### src/rtl/watch_pkg.sv
// watch_pkg: state codes, field limits, reset time and calendar helpers for watch_date_set
// State codes double as the edit_field output (RUN=0, year=1 ... second=6).
package watch_pkg;

    localparam logic [2:0] ST_RUN   = 3'd0;
    localparam logic [2:0] ST_YEAR  = 3'd1;
    localparam logic [2:0] ST_MONTH = 3'd2;
    localparam logic [2:0] ST_DAY   = 3'd3;
    localparam logic [2:0] ST_HOUR  = 3'd4;
    localparam logic [2:0] ST_MIN   = 3'd5;
    localparam logic [2:0] ST_SEC   = 3'd6;

    localparam logic [7:0] SEC_MAX   = 8'd59;
    localparam logic [7:0] MIN_MAX   = 8'd59;
    localparam logic [7:0] HOUR_MAX  = 8'd23;
    localparam logic [7:0] MONTH_MAX = 8'd12;

    localparam logic [7:0] RST_YEAR   = 8'd0;
    localparam logic [7:0] RST_MONTH  = 8'd1;
    localparam logic [7:0] RST_DAY    = 8'd1;
    localparam logic [7:0] RST_HOUR   = 8'd0;
    localparam logic [7:0] RST_MINUTE = 8'd0;
    localparam logic [7:0] RST_SECOND = 8'd0;

    // Years 2000..2099 only, so divisibility by 4 is the whole leap rule.
    function automatic logic [7:0] days_in_month(input logic [7:0] month, input logic [7:0] year);
        if (month == 8'd2) return ((year & 8'd3) == 8'd0) ? 8'd29 : 8'd28;
        return (month == 8'd4 || month == 8'd6 || month == 8'd9 || month == 8'd11) ? 8'd30 : 8'd31;
    endfunction

    function automatic logic [7:0] wrap_step(input logic [7:0] v, input logic [7:0] lo,
                                             input logic [7:0] hi, input logic up);
        return up ? ((v == hi) ? lo : v + 8'd1) : ((v == lo) ? hi : v - 8'd1);
    endfunction

endpackage

### src/rtl/sw_debounce.sv
// sw_debounce: per-bit 2-flop synchroniser, debounce counter and press pulse
// Ports: clk, rst (async active-low), sw_in raw switches, press one-cycle 0->1 pulses.
module sw_debounce #(
    parameter int WIDTH      = 4,
    parameter int DEB_CYCLES = 500_000
) (
    input  logic             clk,
    input  logic             rst,
    input  logic [WIDTH-1:0] sw_in,
    output logic [WIDTH-1:0] press
);

    localparam int CW = $clog2(DEB_CYCLES + 1);
    localparam logic [CW-1:0] CNT_LAST = CW'(DEB_CYCLES - 1);

    logic [WIDTH-1:0] sync1_q, sync2_q, level_q, level_d, press_q, press_d, flip;
    logic [CW-1:0] cnt_q [WIDTH];
    logic [CW-1:0] cnt_d [WIDTH];

    // The counter measures how long the synchronised level has differed from
    // the accepted one; any cycle of agreement restarts it.
    always_comb begin
        for (int i = 0; i < WIDTH; i++) begin
            flip[i]    = (sync2_q[i] != level_q[i]) && (cnt_q[i] == CNT_LAST);
            cnt_d[i]   = (sync2_q[i] == level_q[i] || flip[i]) ? '0 : cnt_q[i] + CW'(1);
            level_d[i] = level_q[i] ^ flip[i];
            press_d[i] = flip[i] & ~level_q[i];
        end
    end

    always_ff @(posedge clk or negedge rst) begin
        if (!rst) begin
            sync1_q <= '0;
            sync2_q <= '0;
            level_q <= '0;
            press_q <= '0;
            for (int i = 0; i < WIDTH; i++) cnt_q[i] <= '0;
        end else begin
            sync1_q <= sw_in;
            sync2_q <= sync1_q;
            level_q <= level_d;
            press_q <= press_d;
            cnt_q   <= cnt_d;
        end
    end

    assign press = press_q;

endmodule

### src/rtl/watch_date_set.sv
// watch_date_set: 1 Hz calendar clock with debounced switch-driven set mode
// Ports: clk, rst (async active-low), sw_in {exit, down, up, mode};
// year/month/day/hour/minute/second binary fields, tick_1hz, setting, edit_field, blink.
module watch_date_set
    import watch_pkg::*;
#(
    parameter int TICK_DIV   = 50_000_000,
    parameter int DEB_CYCLES = 500_000,
    parameter int YEAR_MAX   = 99
) (
    input  logic       clk,
    input  logic       rst,
    input  logic [3:0] sw_in,
    output logic [7:0] year,
    output logic [7:0] month,
    output logic [7:0] day,
    output logic [7:0] hour,
    output logic [7:0] minute,
    output logic [7:0] second,
    output logic       tick_1hz,
    output logic       setting,
    output logic [2:0] edit_field,
    output logic       blink
);

    localparam int DW = $clog2(TICK_DIV);
    localparam logic [DW-1:0] DIV_LAST = DW'(TICK_DIV - 1);
    localparam logic [DW-1:0] DIV_HALF = DW'(TICK_DIV / 2 - 1);
    localparam logic [7:0] YMAX = 8'(YEAR_MAX);

    logic [3:0] press;
    logic ev_mode, ev_up, ev_dn, ev_exit, div_last;
    logic [7:0] year_q, year_d, month_q, month_d, day_q, day_d;
    logic [7:0] hour_q, hour_d, minute_q, minute_d, second_q, second_d;
    logic [7:0] dim_q, dim_d;
    logic [DW-1:0] div_q, div_d;
    logic [2:0] state_q, state_d;
    logic tick_q, tick_d, blink_q, blink_d;

    sw_debounce #(.WIDTH(4), .DEB_CYCLES(DEB_CYCLES)) u_deb (
        .clk   (clk),
        .rst   (rst),
        .sw_in (sw_in),
        .press (press)
    );

    assign ev_mode  = press[0];
    assign ev_up    = press[1];
    assign ev_dn    = press[2];
    assign ev_exit  = press[3];
    assign div_last = (div_q == DIV_LAST);
    assign dim_q    = days_in_month(month_q, year_q);

    always_comb begin
        year_d   = year_q;
        month_d  = month_q;
        day_d    = day_q;
        hour_d   = hour_q;
        minute_d = minute_q;
        second_d = second_q;
        state_d  = state_q;
        blink_d  = blink_q;
        tick_d   = 1'b0;
        div_d    = div_last ? '0 : div_q + DW'(1);
        if (state_q == ST_RUN) begin
            tick_d = div_last;
            if (div_last) begin
                second_d = wrap_step(second_q, 8'd0, SEC_MAX, 1'b1);
                if (second_q == SEC_MAX) begin
                    minute_d = wrap_step(minute_q, 8'd0, MIN_MAX, 1'b1);
                    if (minute_q == MIN_MAX) begin
                        hour_d = wrap_step(hour_q, 8'd0, HOUR_MAX, 1'b1);
                        if (hour_q == HOUR_MAX) begin
                            day_d = wrap_step(day_q, 8'd1, dim_q, 1'b1);
                            if (day_q == dim_q) begin
                                month_d = wrap_step(month_q, 8'd1, MONTH_MAX, 1'b1);
                                if (month_q == MONTH_MAX) year_d = wrap_step(year_q, 8'd0, YMAX, 1'b1);
                            end
                        end
                    end
                end
            end
            // A same-cycle tick still lands; only the state and blink timer restart.
            if (ev_mode) begin
                state_d = ST_YEAR;
                div_d   = '0;
                blink_d = 1'b1;
            end
        end else if (ev_exit) begin
            state_d = ST_RUN;
            div_d   = '0;
            blink_d = 1'b0;
        end else begin
            blink_d = blink_q ^ (div_last || div_q == DIV_HALF);
            if (ev_mode) begin
                state_d = (state_q == ST_SEC) ? ST_YEAR : state_q + 3'd1;
            end else if (ev_up ^ ev_dn) begin
                case (state_q)
                    ST_YEAR:  year_d   = wrap_step(year_q, 8'd0, YMAX, ev_up);
                    ST_MONTH: month_d  = wrap_step(month_q, 8'd1, MONTH_MAX, ev_up);
                    ST_DAY:   day_d    = wrap_step(day_q, 8'd1, dim_q, ev_up);
                    ST_HOUR:  hour_d   = wrap_step(hour_q, 8'd0, HOUR_MAX, ev_up);
                    ST_MIN:   minute_d = wrap_step(minute_q, 8'd0, MIN_MAX, ev_up);
                    ST_SEC:   second_d = wrap_step(second_q, 8'd0, SEC_MAX, ev_up);
                    default: ;
                endcase
            end
        end
        // Month/year edits can shrink the month under the current day.
        dim_d = days_in_month(month_d, year_d);
        if (day_d > dim_d) day_d = dim_d;
    end

    always_ff @(posedge clk or negedge rst) begin
        if (!rst) begin
            year_q   <= RST_YEAR;
            month_q  <= RST_MONTH;
            day_q    <= RST_DAY;
            hour_q   <= RST_HOUR;
            minute_q <= RST_MINUTE;
            second_q <= RST_SECOND;
            div_q    <= '0;
            state_q  <= ST_RUN;
            tick_q   <= 1'b0;
            blink_q  <= 1'b0;
        end else begin
            year_q   <= year_d;
            month_q  <= month_d;
            day_q    <= day_d;
            hour_q   <= hour_d;
            minute_q <= minute_d;
            second_q <= second_d;
            div_q    <= div_d;
            state_q  <= state_d;
            tick_q   <= tick_d;
            blink_q  <= blink_d;
        end
    end

    assign year       = year_q;
    assign month      = month_q;
    assign day        = day_q;
    assign hour       = hour_q;
    assign minute     = minute_q;
    assign second     = second_q;
    assign tick_1hz   = tick_q;
    assign setting    = (state_q != ST_RUN);
    assign edit_field = state_q;
    assign blink      = blink_q;

endmodule

### config.mk
export PLATFORM = ihp-sg13g2
export DESIGN_NAME = watch_date_set
export DESIGN_NICKNAME = d
export VERILOG_FILES = /design/src/rtl/watch_pkg.sv /design/src/rtl/sw_debounce.sv /design/src/rtl/watch_date_set.sv
export SDC_FILE = /design/constraint.sdc
export NUM_CORES = 1
export LEC_CHECK = 0
export BUFFER_PORTS_ARGS = -buffer_cell sg13g2_buf_2
export CAP_MARGIN = 25
export CORE_AREA = 25 25 277 280
export CTS_BUF_LIST = sg13g2_buf_8
export DETAILED_ROUTE_END_ITERATION = 8
export DIE_AREA = 0 0 302 305
export GPL_TIMING_DRIVEN = 0
export MAX_ROUTING_LAYER = Metal4
export SYNTH_ARGS = -nofsm -noshare
export SYNTH_HDL_FRONTEND = slang
export SYNTH_HIERARCHICAL = 1
export SYNTH_SLANG_ARGS = --single-unit
### constraint.sdc
create_clock -name clk -period 3 [get_ports clk]
set_input_delay 0.15 -clock clk [delete_from_list [all_inputs] [get_ports clk]]
set_output_delay 0.15 -clock clk [all_outputs]
set_load 0.005 [all_outputs]
==> out/results.tsv, run 1 <==
metric	value	unit
grt_pass1_wl	61.67	mm
grt_use_total	0.07651	
cts-root-buf	buf_8	
cts.sinks	168	
fp.dieW	302	um
initial_core_util	0.2946	
cp-end-kind	register	
cts_buffers	49	
synth_area_per_cell	15.07	um2
fin_tns_setup	0	ps
status	finished, violations left	
violations	fanout limit	
worst_slew_pin_slew	507.3	ps
drc	0	
peakVddDrop	9.725	mV
period_share	0.9163	
cp.arrival	2940	ps
required	3190	ps
postCtsSetupRepairBufs	0	
grt_pass1_vias	9488	
critPathSlowestCell	and4_1	
cp_top_family	buffers and inverters	
drt_iter0_drc	556	
routabilityCongestion	0.5701	
crit_type	register to register	
power_leakage	2747	nW
ios	60	
gr-total-overflow	0	
diodes	0	
finClkSkew	9.457	ps
taps	0	
ys_seq_elements	168	
crit_path_cell_trace	buf_2 -> buf_1 -> or2_1 -> nor2_1 -> buf_2 -> buf_2 -> inv_1 -> buf_1 -> buf_1 -> nand2_1 -> buf_2 -> buf_2 -> a21oi_1 -> a221oi_1 -> xnor2_1 -> and4_1 -> nand2_1 -> a22oi_1 -> and4_1	
io_buffers	56	
crit_top_cell	buf_2	
core	63700	um2
dpl.cell_count	1379	
min_path_type	register to register	
dp_hpwl	29.66	mm
cp_slowest_stage_delay	250	ps
area_growth	12.54	%
stdcell_count	1440	
finalPower	5.056	mW
die_h	305	um
htreeDepth	5	
fin_ws	251.0	ps
hold_viol	0	
rsz0062_at_grt	false	
wl_per_cell	27.27	um
cts_tree	done	
dp_worst_setup_slack	84.06	ps
routed_wl	39.27	mm
worstPathMaxFanout	8	
fmax	363.8	MHz
crit_path_start_kind	register	
cap_violations	0	
rows	67	
first_pass_iters	5	
path_buf_inv	9	
antenna_found_initial	0	
finalNetCount	1440	
syn_area	18770	um2
layout_common_cells	168 x dfrbpq_1, 144 x buf_1, 100 x nor3_1	
period_needed	2749	ps
timing.hold.ws	192.0	ps
powerDensity	239.4	nW/um2
relSlewSlack	0.7977	
path_clk_slew	30	ps
drive_gt1_frac	0.1063	
setup_viol	0	
yosysWarnings	4	
grt_max_degree	17	
ys_seq_area_frac	0.4385	
finalMaxSlewViolations	0	
via_per_inst	6.640	
netlist_instances	1245	
ant_nets	0	
clk_path_buf_depth	3	
layout_commonest_cell	dfrbpq_1	
synth.distinct_cells	33	
vias	9561	
fanout_violations	1	
die_area	92110	um2
clock_latency	310	ps
[cells by family after synthesis]
| kind of cell | count (synthesis) | synth area share |
|---|---|---|
| other | 1 | 0.0003867 |
| and+or+nand+nor | 571 | 0.2820 |
| xor gates and xnor gates | 97 | 0.07502 |
| AOI/OAI and AO/OA | 220 | 0.1211 |
| DFF | 168 | 0.4385 |
| buffers and inverters | 176 | 0.07135 |
| muxes | 12 | 0.01160 |
[layer usage]
metal	global-route usage	routed length (um)	up-vias
Metal1	-	-	4872
Metal2	0.1396	20700	4400
Metal3	0.08684	17080	289
Metal4	0.0005996	1489	0
Metal5	-	0	-
[power by group]
part | internal (mW) | switching [mW] | total (mW)
Clock | 1.20 | 0.713 | 1.92
Sequential | 3.04 | 0.00938 | 3.05
Combinational | 0.0286 | 0.0557 | 0.0845
Total | 4.27 | 0.779 | 5.06
[through the flow]
step             util  instance area [um2]
2_1_floorplan       -                18780
3_3_place_gp   0.3028                19290
3_5_place_dp   0.3115                19840
4_1_cts        0.3313                21110
5_1_grt        0.3316                21120
6_report       0.3316                21120
[synth_stat cells]
cell	count	area [um2]
o21ai_1	86	780.2
a22oi_1	28	303.8
a21o_1	10	127.0
nor4_2	1	21.77
and4_1	16	232.2
xor2_1	37	537.1
and3_1	14	177.8
a221oi_1	34	493.5
nand3b_1	7	88.91
nor2b_1	18	163.3
nand2_1	88	638.7
or4_1	11	159.7
xnor2_1	60	870.9
nand2b_1	23	208.7
buf_8	4	94.35
a21oi_1	61	553.4
dfrbpq_1	168	8230
mux2_1	12	217.7
buf_1	70	508.0
nor4_1	30	326.6
tielo	1	7.258
or2_1	12	108.9
a21oi_2	1	14.52
buf_4	8	116.1
and2_1	42	381.0
nand3_1	54	489.9
or3_1	27	342.9
nand2b_2	1	14.52
nor3_1	100	907.2
buf_2	30	272.2
nor2_1	97	704.0
nand4_1	30	326.6
inv_1	64	348.4
[what timing repair did]
| item | CTS | global route |
|---|---|---|
| hold endpoints to repair | 4 | 0 |
| hold buffers | 4 | 0 |
| resized for setup | 0 | 3 |
| setup endpoints to repair | 0 | 2 |
[layout make-up]
| class | instances | area, um2 |
|---|---|---|
| multi-input combinational | 900 | 9203 |
| clock buffer | 49 | 1156 |
| clock inverter | 8 | 43.55 |
| timing repair buffer | 136 | 1129 |
| buffer | 112 | 990.7 |
| tie | 3 | 21.77 |
| fill | 4208 | 42580 |
| sequential | 168 | 8230 |
| inverter | 64 | 348.4 |
[registers in the layout, indices dropped and copies added (netlist names), 3 cells and up]
register / flops
minute: 8
u_deb/cnt_q: 76
u_deb/sync1_q: 4
div_q: 26
u_deb/sync2_q: 4
u_deb/press: 4
day: 5
u_deb/level_q: 4
edit_field: 3
month: 8
hour: 8
year: 8
second: 8
[worst paths after layout]
| kind | startpoint | endpoint | slack (ps) | depth (start not counted) |
|---|---|---|---|---|
| setup / recovery | edit_field[2] | day[0] | 250 | 19 |
| hold / removal | u_deb/sync1_q[1] | u_deb/sync2_q[1] | 190 | 0 |
| setup reg to reg | edit_field[2] | day[0] | 250 | 19 |
| hold reg to reg | u_deb/sync1_q[1] | u_deb/sync2_q[1] | 190 | 0 |
| max in group asynchronous | rst | u_deb/cnt_q[71] | 1930 | 5 |
| min in group asynchronous | rst | u_deb/cnt_q[64] | 420 | 3 |
No activity file was read; power rests on OpenSTA's default activity.
==> run 2: changes to the inputs <==
Settings changed: GPL_TIMING_DRIVEN 0 to unset.
==> run 2 against run 1 <==
Compared with the run above:
- the run still ends with fanout limit unresolved
- critical path type unchanged
- sequential share of layout area increased by 1.8 points
- non-clock buffer count fell by 106
- cell area fell by 4.5%
- combinational power shrank 21%
- via count fell by 4.9%
- clock skew rose by 1.2 ps
- critical endpoint unchanged
==> out/results.tsv, run 2 (synthesis results as in run 1) <==
metric	value	unit	change
status	finished, violations left		unchanged
violations	fanout limit		unchanged
fin_ws	555.0	ps	was 251.0 ps
diodes	0		unchanged
relSlewSlack	0.7366		was 0.7977
clock_latency	310	ps	about the same
cts_buffers	49		unchanged
reg2regPathDepth	11		was 19
wl_metal4	1.322	mm	was 1.489 mm
ant_nets	0		unchanged
power_leakage	2805	nW	was 2747 nW
period_needed	2445	ps	was 2749 ps
cts.sinks	168		unchanged
stdcell_count	1334		was 1,440
final_cell_area	20170	um2	was 21,120 um2
fp.dieW	302	um	unchanged
wl_per_cell	27.01	um	was 27.27 um
io_buffers	56		unchanged
layout_commonest_cell	dfrbpq_1		unchanged
die_area	92110	um2	unchanged
finalNetCount	1334		was 1,440
required	3180	ps	was 3190 ps
vias	9090		was 9,561
finalMaxSlewViolations	0		unchanged
ios	60		unchanged
worst_slew_pin_slew	660.5	ps	was 507.3 ps
dpl.cell_count	1273		was 1,379
drive_gt1_frac	0.08321		was 0.1063
fin_util	0.3166		was 0.3316
wl_metal3	15.58	mm	was 17.08 mm
grt_use_total	0.07116		was 0.07651
cp.arrival	2630	ps	was 2940 ps
die_h	305	um	unchanged
via_per_inst	6.814		was 6.640
layout_common_cells	168 x dfrbpq_1, 100 x nor3_1, 97 x nor2_1		was 168 x dfrbpq_1, 144 x buf_1, 100 x nor3_1
taps	0		unchanged
setup_viol	0		unchanged
first_pass_iters	5		unchanged
powerDensity	249.1	nW/um2	was 239.4 nW/um2
reg.largest.list	u_deb/cnt_q x76, div_q x26		unchanged
drc	0		unchanged
peakVddDrop	3.759	mV	was 9.725 mV
grt_max_degree	17		unchanged
cap_violations	0		unchanged
min_path_type	input pin to asynchronous set/reset pin		was register to register
fmax	409.0	MHz	was 363.8 MHz
core	63700	um2	unchanged
top_register	u_deb/cnt_q		unchanged
dp_worst_setup_slack	597.1	ps	was 84.06 ps
finClkSkew	10.65	ps	was 9.457 ps
clk_path_buf_depth	3		unchanged
finalPower	5.024	mW	was 5.056 mW
postCtsSetupRepairBufs	0		unchanged
rsz0062_at_grt	false		unchanged
hold_viol	0		unchanged
area_growth	7.444	%	was 12.54%
path_clk_slew	30	ps	about the same
grt_pass1_wl	57.59	mm	was 61.67 mm
period_share	0.8150		was 0.9163
fin_tns_setup	0	ps	unchanged
gr-total-overflow	0		unchanged
grt_pass1_vias	8983		was 9,488
htreeDepth	5		unchanged
cts_tree	done		unchanged
worstPathMaxFanout	8		unchanged
fanout_violations	1		unchanged
cts-root-buf	buf_8		unchanged
dp_hpwl	27.08	mm	was 29.66 mm
routed_wl	36.04	mm	was 39.27 mm
placed_cell_area	18900	um2	was 19,840 um2
crit_path_start_kind	register		unchanged
drt_iter0_drc	682		was 556
initial_core_util	0.2946		unchanged
rows	67		unchanged
largest_reg_flops	76		unchanged
cp-end-kind	register		unchanged
crit_type	register to register		unchanged
timing.hold.ws	58.73	ps	was 192.0 ps
antenna_found_initial	0		unchanged
routabilityCongestion	0.5939		was 0.5701
routedLengthmetal2	19.14	mm	was 20.70 mm
-- run 2: area by class of cell --
type | instances | area [um2]
Clock buffer | 49 | 1156
Timing Repair Buffer | 142 | 1174
Inverter | 64 | 348.4
Fill cell | 4194 | 43530
Multi-Input combinational cell | 900 | 9192
Sequential cell | 168 | 8230
Clock inverter | 8 | 43.55
Tie cell | 3 | 21.77
-- run 2: final timing paths --
check                                 start                to  slack [ps]
min in group clk           u_deb/sync1_q[0]  u_deb/sync2_q[0]         190
max reg2reg                       minute[3]            day[0]         550
max                               minute[3]            day[0]         550
max in group asynchronous               rst           hour[3]        1960
min reg2reg                u_deb/sync1_q[0]  u_deb/sync2_q[0]         190
min                                     rst  u_deb/sync1_q[1]          60
-- run 2: where the power goes --
group / internal (mW) / switching (mW) / total [mW]
clock: 1.20 / 0.696 / 1.90
sequential: 3.04 / 0.0119 / 3.05
combinational: 0.0205 / 0.0464 / 0.0671
total: 4.27 / 0.754 / 5.02
-- run 2: per-layer routing --
layer	part of all wire	global-route usage
Metal2	0.53	0.1315
Metal4	0.037	0.0008303
Metal5	0	-
Metal3	0.43	0.07915
-- run 2: worst max-delay path, cell delays in order (launching register included) --
cell      delay [ps]
dfrbpq_1         260
nand2_1          110
or4_1            310
nor4_1           340
nand2_1          270
nor4_1           150
a221oi_1         110
nor3_1           160
and4_1           240
nand2_1          100
a22oi_1           90
and4_1           160
-- run 2: what timing repair did --
action                    in CTS  in global routing
hold endpoints to repair       4                  0
gates resized for setup        0                  0
hold buffers                   4                  0
==> run 3: changes to the inputs <==
Clock period 3 ns to 2.5 ns, I/O delays scaled along.
==> run 3 against run 2 <==
Compared with the run above:
- the flow still finishes with violations (fanout limit)
- routed wire length grew 0.64%
- cell area grew 0.80%
- first-iteration DRC count grew 3.8%
- highest routed layer unchanged
==> out/results.tsv, run 3 (synthesis results as in run 1) <==
metric	value	unit	change
top_register	u_deb/cnt_q		unchanged
wl_metal3	15.50	mm	was 15.58 mm
fanout_violations	1		unchanged
peakVddDrop	6.695	mV	was 3.759 mV
regArea	8230	um2	unchanged
period_share	0.9120		was 0.8150
drc	0		unchanged
largest_reg_flops	76		unchanged
vias	9223		was 9,090
cts-root-buf	buf_8		unchanged
htreeDepth	5		unchanged
dpl.cell_count	1296		was 1,273
powerDensity	295.4	nW/um2	was 249.1 nW/um2
ios	60		unchanged
layout_commonest_cell	dfrbpq_1		unchanged
ant_nets	0		unchanged
cap_violations	0		unchanged
finalMaxSlewViolations	0		unchanged
multi_input_area	9192	um2	unchanged
gr-total-overflow	0		unchanged
fin_tns_setup	0	ps	unchanged
wl_per_cell	26.73	um	was 27.01 um
clk_path_buf_depth	3		unchanged
die_area	92110	um2	unchanged
wl_metal4	1.588	mm	was 1.322 mm
core	63700	um2	unchanged
postCtsSetupRepairBufs	0		unchanged
worstPathMaxFanout	7		was 8
routedLengthmetal2	19.18	mm	was 19.14 mm
grt_pass1_vias	9077		was 8,983
fin_util	0.3191		was 0.3166
timing.hold.ws	79.64	ps	was 58.73 ps
reg.largest.list	u_deb/cnt_q x76, div_q x26		unchanged
drive_gt1_frac	0.07959		was 0.08321
antenna_found_initial	0		unchanged
grt_max_degree	17		unchanged
hold_viol	0		unchanged
period_needed	2280	ps	was 2445 ps
cts_tree	done		unchanged
relSlewSlack	0.7687		was 0.7366
first_pass_iters	5		unchanged
crit_path_start_kind	register		unchanged
path_clk_slew	30	ps	about the same
placed_cell_area	19060	um2	was 18,900 um2
required	2690	ps	was 3180 ps
status	finished, violations left		unchanged
dp_hpwl	27.58	mm	was 27.08 mm
die_h	305	um	unchanged
finalNetCount	1357		was 1,334
rsz0062_at_grt	false		unchanged
nFillCells	4223		was 4,194
grt_pass1_wl	57.62	mm	was 57.59 mm
holdBufCountCts	4		unchanged
routabilityCongestion	0.5961		was 0.5939
diodes	0		unchanged
layout_common_cells	168 x dfrbpq_1, 105 x buf_1, 100 x nor3_1		was 168 x dfrbpq_1, 100 x nor3_1, 97 x nor2_1
violations	fanout limit		unchanged
cp-end-kind	register		unchanged
initial_core_util	0.2946		unchanged
cts_resized	0		unchanged
routed_wl	36.27	mm	was 36.04 mm
min_path_type	input pin to asynchronous set/reset pin		unchanged
finClkSkew	9.545	ps	was 10.65 ps
grt_use_total	0.07093		was 0.07116
rrSetupSlack	220	ps	was 550 ps
via_per_inst	6.797		was 6.814
cts_buffers	49		unchanged
area_growth	8.304	%	was 7.444%
worst_slew_pin_slew	580.1	ps	was 660.5 ps
stdcell_count	1357		was 1,334
setup_viol	0		unchanged
io_buffers	56		unchanged
reg2regPathDepth	11		unchanged
power_leakage	2787	nW	was 2805 nW
taps	0		unchanged
drt_iter0_drc	708		was 682
crit_type	register to register		unchanged
fp.dieW	302	um	unchanged
rows	67		unchanged
cts.sinks	168		unchanged
cp.arrival	2470	ps	was 2630 ps
clock_latency	310	ps	about the same
fmax	438.6	MHz	was 409.0 MHz
final_cell_area	20330	um2	was 20,170 um2
-- run 3: power by group --
| group | total [mW] | internal (mW) | switching, mW |
|---|---|---|---|
| Clock | 2.26 | 1.44 | 0.813 |
| Sequential | 3.67 | 3.65 | 0.0141 |
| Combinational | 0.0794 | 0.0242 | 0.0551 |
| Total | 6.00 | 5.12 | 0.882 |
-- run 3: final cells by class --
cell class | instances | area share
flip-flops and latches | 168 | 0.4049
tie cells | 3 | 0.001071
multi-input cells | 900 | 0.4522
inverters | 64 | 0.01714
clock inverters | 8 | 0.002142
repair buffers | 165 | 0.06570
clock buffers | 49 | 0.05686
-- run 3: final timing paths --
path | to | startpoint
worst max-delay path | day[0] | month[5]
worst min-delay path | u_deb/level_q[2] | rst
worst max register to register | day[0] | month[5]
worst min register to register | u_deb/sync2_q[1] | u_deb/sync1_q[1]
max in group asynchronous | month[3] | rst
min in group clk | u_deb/sync2_q[1] | u_deb/sync1_q[1]
-- run 3: metal layers --
layer	part of all wire	vias up	track usage
Metal1	-	4690	-
Metal2	0.53	4259	0.1325
Metal3	0.43	274	0.07774
Metal4	0.044	0	0.0009225
Metal5	0	-	-
-- run 3: through the flow --
| stage | power (mW) | setup WS (ps) |
|---|---|---|
| final | 6.004 | 220.1 |
| after global routing | 6.176 | 36.60 |
| after CTS | 6.046 | 258.2 |
| after detailed placement | 3.774 | 278.5 |
| after global placement | 3.772 | 319.1 |
| after floorplan | 3.730 | 389.2 |
-- run 3: critical path, cell delays in order, from the launching register on --
cell      delay [ps]
dfrbpq_1         240
nor4_2           340
buf_1            170
nand2b_1          70
a22oi_1          140
nand2_1          270
a221oi_1         240
xnor2_1          150
and4_1           230
nand2_1           90
a22oi_1           80
and4_1           160
